### src/rtl/ti_share_masker.sv
// ti_share_masker: splits each 4-bit nibble into NSHARES Boolean shares
// using fresh LFSR randomness, behind a one-entry registered valid/ready stage.
//
// Ports:
//   clk, rst          clock, synchronous active-high reset
//   in_data/in_valid  unmasked nibble and its valid flag
//   in_ready          nibble accepted when in_valid && in_ready
//   out_shares        share i at bits [4i+3:4i]; XOR of all shares = nibble
//   out_valid         out_shares valid; held until out_ready
//   out_ready         downstream accepts out_shares
//   busy_warm         high while the LFSR is warming up after reset/reseed
//   seed_load/seed_val  (only with TI_MASK_RESEED_EN) runtime LFSR reseed
//
// Optional feature macro: TI_MASK_RESEED_EN
module ti_share_masker #(
    parameter int          NSHARES = 3,
    parameter logic [31:0] SEED    = 32'hACE1_2468,
    parameter int          WARMUP  = 16
) (
    input  logic                   clk,
    input  logic                   rst,
    input  logic [3:0]             in_data,
    input  logic                   in_valid,
    output logic                   in_ready,
    output logic [4*NSHARES-1:0]   out_shares,
    output logic                   out_valid,
    input  logic                   out_ready,
`ifdef TI_MASK_RESEED_EN
    input  logic                   seed_load,
    input  logic [31:0]            seed_val,
`endif
    output logic                   busy_warm
);

    localparam int          RW    = 4 * (NSHARES - 1);
    localparam logic [7:0]  WLAST = 8'(WARMUP - 1);

    typedef enum logic {
        WARM = 1'b0,
        RUN  = 1'b1
    } state_t;

    state_t                 state, state_n;
    logic [7:0]             cnt, cnt_n;
    logic [31:0]            lfsr, lfsr_n, lfsr_adv;
    logic                   ov_n;
    logic [4*NSHARES-1:0]   sh_n;
    logic [3:0]             s0;
    logic                   accept;
    logic                   blk;

    function automatic logic [31:0] lfsr_step(input logic [31:0] l);
        return {l[30:0], l[31] ^ l[21] ^ l[1] ^ l[0]};
    endfunction

`ifdef TI_MASK_RESEED_EN
    assign blk = seed_load;
`else
    assign blk = 1'b0;
`endif

    // Reseed blocks acceptance combinationally so it wins over an input.
    assign in_ready  = (state == RUN) && (!out_valid || out_ready) && !blk;
    assign busy_warm = (state == WARM);
    assign accept    = in_valid && in_ready;

    // RW single steps unrolled; consumed only on an accept.
    always_comb begin
        lfsr_adv = lfsr;
        for (int i = 0; i < RW; i++) begin
            lfsr_adv = lfsr_step(lfsr_adv);
        end
    end

    // s_1..s_{n-1} are the raw random nibbles; s_0 absorbs the data.
    always_comb begin
        sh_n = out_shares;
        s0   = in_data;
        for (int i = 1; i < NSHARES; i++) begin
            sh_n[4*i +: 4] = lfsr[4*(i-1) +: 4];
            s0             = s0 ^ lfsr[4*(i-1) +: 4];
        end
        sh_n[3:0] = s0;
    end

    always_comb begin
        state_n = state;
        cnt_n   = cnt;
        lfsr_n  = lfsr;
        ov_n    = out_valid && !out_ready;
        unique case (state)
            WARM: begin
                lfsr_n = lfsr_step(lfsr);
                cnt_n  = cnt + 8'd1;
                if (cnt == WLAST) begin
                    state_n = RUN;
                end
            end
            RUN: begin
                if (accept) begin
                    lfsr_n = lfsr_adv;
                    ov_n   = 1'b1;
                end
            end
            default: state_n = WARM;
        endcase
        // An all-zero LFSR would lock up; fall back to the seed.
        if (lfsr_n == 32'd0) begin
            lfsr_n = SEED;
        end
`ifdef TI_MASK_RESEED_EN
        if (seed_load) begin
            lfsr_n  = (seed_val == 32'd0) ? SEED : seed_val;
            cnt_n   = 8'd0;
            state_n = WARM;
        end
`endif
    end

    always_ff @(posedge clk) begin
        if (rst) begin
            state      <= WARM;
            cnt        <= 8'd0;
            lfsr       <= SEED;
            out_valid  <= 1'b0;
            out_shares <= '0;
        end else begin
            state     <= state_n;
            cnt       <= cnt_n;
            lfsr      <= lfsr_n;
            out_valid <= ov_n;
            if (accept) begin
                out_shares <= sh_n;
            end
        end
    end

endmodule

### config.mk
export PLATFORM = asap7
export DESIGN_NAME = ti_share_masker
export DESIGN_NICKNAME = d
export VERILOG_FILES = /design/src/rtl/ti_share_masker.sv
export SDC_FILE = /design/constraint.sdc
export NUM_CORES = 1
export LEC_CHECK = 0
export ABC_AREA = 1
export BUFFER_PORTS_ARGS = -buffer_cell BUFx2_ASAP7_75t_R
export CELL_PAD_IN_SITES_DETAIL_PLACEMENT = 1
export CELL_PAD_IN_SITES_GLOBAL_PLACEMENT = 2
export CORE_MARGIN = 1.5
export CORE_UTILIZATION = 37
export CORNER = BC
export CTS_BUF_LIST = BUFx2_ASAP7_75t_R
export CTS_CLUSTER_DIAMETER = 15
export CTS_CLUSTER_SIZE = 14
export DETAILED_ROUTE_END_ITERATION = 16
export PLACE_DENSITY_LB_ADDON = 0.12
export SLEW_MARGIN = 5
export SYNTH_ARGS = -nofsm -noshare
export SYNTH_HDL_FRONTEND = slang
export SYNTH_SLANG_ARGS = --single-unit
### constraint.sdc
# times in ps, capacitances in fF
create_clock -name clk -period 290 [get_ports clk]
set_input_delay 58 -clock clk [delete_from_list [all_inputs] [get_ports clk]]
set_output_delay 58 -clock clk [all_outputs]
set_load 1 [all_outputs]
==> results of run 1 <==
==> area by class of cell <==
cell class	instances	area, um^2
repair buffers	108	9.856
clock inverters	2	0.1604
fillers	1038	81.21
multi-input cells	334	36.16
clock buffers	6	0.4374
well taps	90	2.624
flip-flops and latches	54	15.79
inverters	73	3.353
==> per-layer routing <==
layer / up-vias / track usage / part of all wire
M1: 1696 / - / -
M3: 100 / 0.1405 / 0.49
M5: 0 / 0.01373 / 0.020
M7: - / 0 / 0
M2: 2176 / 0.1630 / 0.45
M4: 24 / 0.01578 / 0.041
M6: 0 / 0 / 0
==> state kept, by name, indices dropped and copies added (netlist names) <==
register and count:
state 1, out_valid 1, cnt 8, out_shares 12, lfsr 32
==> worst min-delay path by stage <==
stage / to / slack, ps / cells past startpoint
after global placement: cnt[1]$_SDFFE_PP0N_ / 39 / 1
final: out_shares[10]$_SDFFE_PP0P_ / 30 / 2
after CTS: out_shares[10]$_SDFFE_PP0P_ / 28 / 2
after floorplan: cnt[1]$_SDFFE_PP0N_ / 38 / 1
after detailed placement: cnt[1]$_SDFFE_PP0N_ / 39 / 1
after global routing: out_shares[10]$_SDFFE_PP0P_ / 26 / 2
==> cells by family (layout without fill, tap and decap cells) <==
| group | after synthesis | after routing |
|---|---|---|
| buffers and inverters | 94 | 189 |
| xor gates and xnor gates | 23 | 23 |
| DFF | 54 | 54 |
| and+or+nand+nor | 184 | 185 |
| AOI/OAI and AO/OA | 126 | 126 |
==> where the power goes <==
group | internal (mW) | switching [mW] | leakage, nW
Clock | 0.0327 | 0.0965 | 0.375
Sequential | 0.295 | 0.0202 | 8.62
Combinational | 0.145 | 0.171 | 38.9
==> worst max-delay path, stage by stage, from the launching register on <==
cell and delay, ps:
DFFHQNx1 53, XOR2x2 39, NAND2x2 10, AOI21x1 17, OAI21x1 13, BUFx3 18
AOI21x1 9, OAI21x1 16, AND2x4 22, INVx1 8, NOR3x1 13, NAND2x1 11
OAI21x1 12, BUFx6f 24, NOR2x2 8
==> metrics by stage <==
| step | total power [mW] | instance area [um^2] | setup TNS (ps) |
|---|---|---|---|
| after global placement | 0.6332 | 66.35 | -358.0 |
| after CTS | 0.7588 | 67.18 | -9.373 |
| after detailed placement | 0.6353 | 66.35 | -461.3 |
| after floorplan | 0.5644 | 56.88 | -222.2 |
| final | 0.7610 | 68.38 | -9.372 |
| after global routing | 0.7879 | 68.38 | -337.0 |
==> placed cells by master, fill, tap and decap left out, types with 3 or more instances in the layout <==
cell type / netlist / final
OAI21x1: 44 / 44
BUFx2: 10 / 28
AND2x2: 16 / 15
NAND2x1: 77 / 71
OA21x2: 16 / 16
NAND3x1: 3 / 3
NOR2x1: 59 / 57
XOR2x2: 18 / 18
DFFHQNx1: 54 / 51
OA211x2: 4 / 4
OAI22x1: 4 / 4
AOI22x1: 4 / 4
NOR2x2: 14 / 16
BUFx6f: 2 / 12
XNOR2x2: 5 / 5
INVx1: 68 / 67
AOI21x1: 41 / 41
INVx2: 2 / 3
NAND2x2: 3 / 10
DFFHQNx2: 0 / 3
BUFx3: 4 / 73
AND3x1: 8 / 8
INVx3: 2 / 3
AO21x1: 12 / 12
==> repair_timing <==
| action | CTS | global route |
|---|---|---|
| cloned | 1 | 1 |
| setup endpoints to repair | 20 | 31 |
| pin swaps | 3 | 11 |
| gates resized for setup | 1 | 14 |
| setup buffers | 1 | 6 |
==> impl_metrics.csv, run 1 <==
group,metric,value,unit
placement,dp.cells,650,
drt,vias,3996,
timing,timing.final.max_slew_violations,0,
synthesis,post_synth_xor_area_fraction,0.06509,
layout,layout-area-overhead-vs-synth,20.66,%
critical_path,worstSetupPathType,"register to register",
timing,report.final.hold_viol_count,0,
placement,port-buffer-count,22,
drt,detailedRoute.firstIterationViolations,65,
floorplan,num_io_pins,23,
critical_path,start_kind,"register",
grt,grt_util_all_layers,0.06910,
grt,first_pass_grt_wire_length,2.010,mm
drt,m4RoutedLength,52,um
floorplan,floorplan.core_area,149.6,um^2
drt,m2_wire_length,576,um
synthesis,synth_largest_area_cell,"DFFHQNx1",
pwr,static_leakage,47.90,nW
timing,max_slew.worst_pin.slew,87.98,ps
floorplan,rows,45,
layout,finalNetCount,584,
timing,clock_skew,5.710,ps
synthesis,synth_seq_cells,54,
synthesis,synth_cell_types,31,
drt,detail_route.wl_per_cell,1.922,um
grt,globalRouteOverflowTotal,0,
cts,cts_buffer_depth,2,
synthesis,netlist.area_leader.share,0.2778,
floorplan,vertical_die_dimension,15.38,um
synthesis,synth_seq_area_share,0.2778,
floorplan,die_area,236.4,um^2
placement,routabilityCongestion,0.5461,
drt,detail-route-antenna-nets,0,
synthesis,synth_flop_cell,"DFFHQNx1",
synthesis,synth_nets,489,
timing,worst_slack_on_hold_paths,29.72,ps
pwr,powerDensity,11130,mW/mm^2
floorplan,die_w,15.38,um
grt,grt_pass1_vias,3959,
worst_hold_path,class_of_the_tightest_hold_or_removal_check,"primary input to register",
critical_path,worst_setup_path_startpoint,"lfsr[21]$_SDFF_PP1_",
status,violated_checks,"negative setup slack",
synthesis,ys_async_sr_fraction,0,
cts,cts.clk_slew.worst_paths,39,ps
synthesis,post_synth.cell_area_avg,0.1178,um^2
critical_path,data_arrival_time_of_the_critical_path,327,ps
layout,layout.core_utilization,0.4571,
placement,place_ws,-18.69,ps
timing,rsz0062_at_grt,"true",
cts,clockRootBuffer,"BUFx2",
cts,cts_htree_levels,2,
critical_path,regToRegSetupSlack,-2,ps
status,outcome,"complete, but fails checks",
worst_hold_path,timing.hold.worst.start,"rst",
synthesis,top_cell_types_by_occurrence_after_synthesis,"NAND2x1, INVx1, NOR2x1, DFFHQNx1, OAI21x1",
timing,finalWorstSetupSlack,-2.181,ps
synthesis,synthesis.yosys.warnings,1,
critical_path,cp_endpoint_kind,"register",
drt,firstDrtPassIters,4,
drt,finalWirelength,1.282,mm
synthesis,yosys.area_share.adder,0,
timing,period_minus_slack,292.2,ps
synthesis,synth.cell_area,56.67,um^2
critical_path,worst-r2r-cell-count,14,
synthesis,synthTopCellsByArea,"DFFHQNx1, NAND2x1, NOR2x1",
grt,grt_max_degree,18,
synthesis,dominant_combinational_cell_family_by_area_after_synthesis,"simple AND/OR/NAND/NOR gates",
drt,routed_via_density,5.991,
drt,m3RoutedLength,627,um
timing,max_freq,3.423,GHz
timing,max_slew_margin,0.7251,
critical_path,crit_required,325,ps
synthesis,post_synth_inst_count,481,
pwr,vdd_drop_max,2658,uV
run,maxCapViolCount,0,
placement,hpwlAfterDp,1.041,mm
drt,route.detailed.drc,0,
critical_path,crit_fanout,8,
critical_path,regToRegEndpoint,"lfsr[19]$_SDFF_PP0_",
cts,hold_buffers,0,
cts,tritoncts,"done",
critical_path,worst_setup_path_endpoint,"lfsr[19]$_SDFF_PP0_",
layout,fraction_of_final_layout_cells_sized_beyond_drive_strength_1,0.3657,
timing,min_period_over_period,1.008,
layout,diodes,0,
floorplan,initial_core_util,0.3788,
cts,numClockSinks,54,
critical_path,r2r_start,"lfsr[21]$_SDFF_PP1_",
timing,finalSetupViolations,8,
cts,tritoncts.num_buffers,5,
layout,fin_cells,667,
synthesis,synth_compound_area_frac,0.2537,
synthesis,synthMostInstantiatedCell,"NAND2x1",
synthesis,synth_simple_gate_area_share,0.3074,
cts,clock_latency,46,ps
(Power assumes the default switching activity.)
==> run 2, diff against run 1 <==
==> constraint.sdc (replaced) <==
# times in ps, capacitances in fF
create_clock -name clk -period 290 [get_ports clk]
set_input_delay 14.5 -clock clk [delete_from_list [all_inputs] [get_ports clk]]
set_output_delay 14.5 -clock clk [all_outputs]
set_load 1 [all_outputs]
==> impl_metrics.csv, run 2 (synthesis gave the netlist of run 1 again) <==
group,metric,value,unit
status,outcome,"complete, but fails checks",
status,violated_checks,"negative setup slack",
layout,area_used_by_multi_input_combinational_logic,35.90,um^2
cts,numClockSinks,54,
floorplan,floorplan.core_area,149.6,um^2
placement,post_dp_cell_area,64.91,um^2
timing,max_slew_margin,0.7205,
worst_hold_path,endpoint_of_the_worst_hold_path,"out_shares[10]$_SDFFE_PP0P_",
timing,min_period_over_period,1.047,
grt,grt_util_all_layers,0.06816,
timing,period_minus_slack,303.6,ps
timing,finalWorstSetupSlack,-13.57,ps
worst_hold_path,class_of_the_tightest_hold_or_removal_check,"primary input to register",
critical_path,regToRegSetupSlack,-14,ps
drt,route.detailed.drc,0,
cts,cts_buffer_depth,2,
drt,routed_via_density,6.077,
floorplan,initial_core_util,0.3788,
layout,layout-area-overhead-vs-synth,20.04,%
floorplan,vertical_die_dimension,15.38,um
floorplan,die_w,15.38,um
layout,postLayoutCellArea,68.03,um^2
critical_path,worst_setup_path_startpoint,"state$_SDFF_PP0_",
pwr,static_leakage,47.29,nW
timing,max_freq,3.294,GHz
placement,hpwlAfterDp,1.012,mm
placement,port-buffer-count,22,
critical_path,worst-r2r-cell-count,19,
timing,timing.final.max_slew_violations,0,
grt,grt_pass1_vias,4028,
layout,largest-register,"lfsr",
layout,mostFrequentLayoutCells,"NAND2x1, INVx1, BUFx3",
timing,report.final.hold_viol_count,0,
critical_path,crit_required,335,ps
placement,routabilityCongestion,0.5506,
worst_hold_path,hold_path_depth,4,
drt,m2_wire_length,550,um
critical_path,cp_endpoint_kind,"register",
critical_path,crit_fanout,8,
floorplan,rows,45,
critical_path,regToRegEndpoint,"lfsr[29]$_SDFF_PP1_",
cts,clock_latency,49,ps
timing,max_slew.worst_pin.slew,89.45,ps
critical_path,data_arrival_time_of_the_critical_path,348,ps
layout,biggestRegsByFlops,"lfsr (32), out_shares (12), cnt (8)",
timing,fin_setup_tns,-318.9,ps
critical_path,start_kind,"register",
floorplan,die_area,236.4,um^2
layout,finalNetCount,581,
pwr,powerDensity,11170,mW/mm^2
layout,number_of_flip_flops_in_the_largest_register,32,
critical_path,r2r_start,"state$_SDFF_PP0_",
grt,grt_max_degree,23,
timing,finalSetupViolations,31,
drt,detail_route.wl_per_cell,1.923,um
layout,fraction_of_final_layout_cells_sized_beyond_drive_strength_1,0.3554,
pwr,post-layout-total-power,0.7596,mW
drt,firstDrtPassIters,3,
layout,leading_cell_type_in_the_layout_fill_and_taps_excluded,"NAND2x1",
pwr,vdd_drop_max,2401,uV
drt,m3RoutedLength,662,um
drt,detail-route-antenna-nets,0,
worst_hold_path,timing.hold.worst.start,"rst",
grt,first_pass_grt_wire_length,2.006,mm
run,maxCapViolCount,0,
timing,rsz0062_at_grt,"true",
grt,globalRouteOverflowTotal,0,
cts,tritoncts.num_buffers,5,
layout,final.fill_count,1058,
cts,cts_htree_levels,2,
drt,detailedRoute.firstIterationViolations,61,
cts,clockRootBuffer,"BUFx2",
timing,clock_skew,7.570,ps
cts,cts.clk_slew.worst_paths,43,ps
floorplan,num_io_pins,23,
layout,sequential_cell_area,15.76,um^2
layout,diodes,0,
drt,m4RoutedLength,41,um
critical_path,worstSetupPathType,"register to register",
drt,finalWirelength,1.277,mm
cts,tritoncts,"done",
drt,vias,4035,
[run 2: cell count changes in the layout (fill, tap and decap cells not counted), moves of 2 or more]
cell / change
BUFx3: -9
NAND2x2: -2
DFFHQNx2: -2
BUFx2: +4
BUFx6f: +3
DFFHQNx1: +2
[run 2: metal layers]
| layer | GRT usage | vias to the layer above | part of all wire |
|---|---|---|---|
| M1 | - | 1689 | - |
| M2 | 0.1538 | 2248 | 0.43 |
| M3 | 0.1459 | 76 | 0.52 |
| M4 | 0.01442 | 22 | 0.032 |
| M5 | 0.01285 | 0 | 0.017 |
| M6 | 0 | 0 | 0 |
| M7 | 0 | - | 0 |
[run 2: cell type report]
class	instances	share of cell area
clock buffer	6	0.006429
clock inverter	2	0.002572
inverter	73	0.04908
multi-input combinational	333	0.5276
sequential	54	0.2317
tap	90	0.03858
timing repair buffer	106	0.1440
[run 2: how the worst max path moves through the flow]
stage	cells after the start	slack, ps	to
after floorplan	17	-17	lfsr[0]$_SDFF_PP0_
after global placement	17	-1	lfsr[12]$_SDFF_PP0_
after detailed placement	17	-5	lfsr[14]$_SDFF_PP0_
after CTS	17	-12	lfsr[19]$_SDFF_PP0_
after global routing	19	-29	lfsr[23]$_SDFF_PP1_
final	19	-14	lfsr[29]$_SDFF_PP1_
[run 2: critical path, stage by stage, from the launching register on]
cell and delay, ps:
DFFHQNx2 54, BUFx6f 18, NOR2x2 10, NAND2x2 13, BUFx6f 17, OAI21x1 8
NOR2x1 12, NOR2x1 12, NAND2x1 13, NOR2x1 10, NAND2x1 13, NOR2x1 14
BUFx3 16, NAND2x1 8, NOR2x1 11, NAND3x1 11, NOR2x1 10, AOI21x1 16
BUFx6f 18, NAND2x1 8
[run 2: what timing repair did]
| action | CTS | global route |
|---|---|---|
| pin swaps | 15 | 10 |
| setup buffers | 5 | 10 |
| cloned | 0 | 2 |
| endpoints found under the hold margin | 9 | 0 |
| hold buffers | 4 | 0 |
| endpoints found under the setup margin | 27 | 31 |
| resized for setup | 3 | 12 |
[run 2: metrics by stage]
step | util | instances | worst slack (ps) | hold slack [ps]
2_1_floorplan | - | 481 | -17.27 | 32.64
3_3_place_gp | 0.4339 | 635 | -1.237 | 37.97
3_5_place_dp | 0.4339 | 635 | -5.451 | 38.53
4_1_cts | 0.4441 | 652 | -12.11 | 3.878
5_1_grt | 0.4548 | 664 | -28.60 | 8.682
6_report | 0.4548 | 664 | -13.57 | 11.56
[run 2: power by group]
part | switching [mW] | internal (mW) | total (mW)
clock | 0.0991 | 0.0335 | 0.133
sequential | 0.0194 | 0.294 | 0.314
combinational | 0.170 | 0.143 | 0.313
==> run 3, diff against run 2 <==
Settings changed: CORE_ASPECT_RATIO set to 1.25.
==> impl_metrics.csv, run 3 (synthesis gave the netlist of run 1 again) <==
group,metric,value,unit
layout,postLayoutCellArea,66.63,um^2
timing,finalWorstSetupSlack,-3.807,ps
timing,min_period_over_period,1.013,
pwr,powerDensity,11420,mW/mm^2
placement,port-buffer-count,22,
critical_path,crit_required,326,ps
critical_path,critical_path.n_buffers_inverters,5,
pwr,vdd_drop_max,3508,uV
drt,routed_via_density,6.052,
floorplan,vertical_die_dimension,16.84,um
timing,rsz0062_at_grt,"true",
grt,grtUsagem3,0.1491,
timing,max_freq,3.404,GHz
drt,detailedRoute.firstIterationViolations,55,
drt,finalWirelength,1.265,mm
grt,grt.m2_usage,0.1480,
critical_path,crit_fanout,9,
grt,gr-usage-m4,0.01273,
run,maxCapViolCount,0,
layout,finalNetCount,565,
layout,number_of_flip_flops_in_the_largest_register,32,
grt,grt_pass1_vias,3961,
timing,fin_setup_tns,-50.04,ps
cts,clockRootBuffer,"BUFx2",
grt,first_pass_grt_wire_length,2.034,mm
drt,detail-route-antenna-nets,0,
layout,fraction_of_final_layout_cells_sized_beyond_drive_strength_1,0.3333,
grt,globalRouteOverflowTotal,0,
cts,tritoncts,"done",
placement,routabilityCongestion,0.5419,
timing,report.final.hold_viol_count,0,
timing,worst_slack_on_hold_paths,7.515,ps
critical_path,cp_endpoint_kind,"register",
critical_path,data_arrival_time_of_the_critical_path,330,ps
placement,hpwlAfterDp,1.032,mm
grt,grt_max_degree,19,
timing,max_slew.worst_pin.slew,90.60,ps
drt,route.detailed.drc,0,
layout,layout-area-overhead-vs-synth,17.57,%
critical_path,critical-path-top-cell-by-count,"BUFx6f",
cts,cts_buffer_depth,2,
critical_path,worstSetupPathType,"register to register",
placement,post_dp_cell_area,64.27,um^2
grt,grt-busiest-layer,"M3",
worst_hold_path,class_of_the_tightest_hold_or_removal_check,"primary input to register",
layout,mostFrequentLayoutCells,"NAND2x1, INVx1, NOR2x1",
cts,tritoncts.num_buffers,5,
layout,biggestRegsByFlops,"lfsr (32), out_shares (12), cnt (8)",
floorplan,die_w,14.07,um
drt,detail_route.wl_per_cell,1.922,um
drt,firstDrtPassIters,2,
drt,vias,3982,
status,violated_checks,"negative setup slack",
timing,finalSetupViolations,26,
status,outcome,"complete, but fails checks",
cts,cts.clk_slew.worst_paths,42,ps
critical_path,cp_slowest_stage_delay,55,ps
timing,clock_skew,5.114,ps
layout,leading_cell_type_in_the_layout_fill_and_taps_excluded,"NAND2x1",
cts,numClockSinks,54,
pwr,post-layout-total-power,0.7608,mW
layout,layout.core_utilization,0.4480,
critical_path,critical-path-top-delay-family,"buffers and inverters",
critical_path,start_kind,"register",
critical_path,worstPathCellList,"INVx3 -> BUFx6f -> OAI21x1 -> BUFx6f -> BUFx3 -> OAI22x1 -> AOI21x1 -> NAND3x1 -> NOR2x1 -> NAND3x1 -> NOR3x1 -> NAND2x1 -> OAI21x1 -> BUFx6f -> NOR2x2",
grt,grt_util_all_layers,0.06778,
floorplan,rows,50,
layout,largest-register,"lfsr",
critical_path,slowest_stage_cell_crit_path,"DFFHQNx2",
cts,cts_htree_levels,2,
timing,max_slew_margin,0.7169,
floorplan,num_io_pins,23,
pwr,static_leakage,45.32,nW
floorplan,floorplan.core_area,148.7,um^2
floorplan,initial_core_util,0.3811,
cts,clock_latency,47,ps
timing,timing.final.max_slew_violations,0,
timing,period_minus_slack,293.8,ps
layout,diodes,0,
floorplan,die_area,236.9,um^2
run 3: cell types whose count changed in the layout (fill, tap and decap cells not counted), sizes merged:
cell	delta
BUF	-17
INV	+1
run 3: layout make-up:
cell class / count / area (um^2)
Clock buffer: 5 / 0.3645
Multi-Input combinational cell: 333 / 35.72
Clock inverter: 3 / 0.3062
Timing Repair Buffer: 90 / 8.209
Sequential cell: 54 / 15.78
Fill cell: 1029 / 82.09
Inverter: 73 / 3.339
Tap cell: 100 / 2.916
run 3: power by group:
part / leakage, nW / switching, mW / internal, mW / total, mW
clock: 0.462 / 0.107 / 0.0337 / 0.140
combinational: 36.3 / 0.168 / 0.138 / 0.306
sequential: 8.60 / 0.0193 / 0.295 / 0.315
run 3: per-stage QoR:
stage | setup WS (ps) | instances
2_1_floorplan | -17.27 | 481
3_3_place_gp | -0.09273 | 635
3_5_place_dp | -2.153 | 635
4_1_cts | -0.4934 | 649
5_1_grt | -12.62 | 658
6_report | -3.807 | 658
run 3: per-layer routing:
metal / vias up / share of wire / wire length (um)
M5: 0 / 0.023 / 29
M7: - / 0 / 0
M2: 2225 / 0.42 / 526
M4: 26 / 0.029 / 37
M6: 0 / 0 / 0
M3: 74 / 0.53 / 672
M1: 1657 / - / -
run 3: final timing paths:
kind / startpoint / to / slack [ps] / cells after the start
worst max-delay path: state$_SDFF_PP0_ / lfsr[19]$_SDFF_PP0_ / -4 / 15
worst min-delay path: out_ready / out_valid$_SDFF_PP0_ / 8 / 4
worst max register to register: state$_SDFF_PP0_ / lfsr[19]$_SDFF_PP0_ / -4 / 15
worst min register to register: cnt[1]$_SDFFE_PP0N_ / cnt[1]$_SDFFE_PP0N_ / 41 / 1
run 3: timing repair:
item                       CTS  global route
cloned                       0             0
setup endpoints to repair   22            31
hold buffers                 2             1
resized for setup            3             4
pin swaps                    7            10
hold endpoints to repair     8             2
setup buffers                4             8
run 3: worst reg2reg max path: stages, from the launching register on:
cell and delay (ps):
DFFHQNx2 55, INVx3 12, BUFx6f 17, OAI21x1 11, BUFx6f 17, BUFx3 20, OAI22x1 12, AOI21x1 14
NAND3x1 17, NOR2x1 15, NAND3x1 17, NOR3x1 12, NAND2x1 11, OAI21x1 13, BUFx6f 25, NOR2x2 13
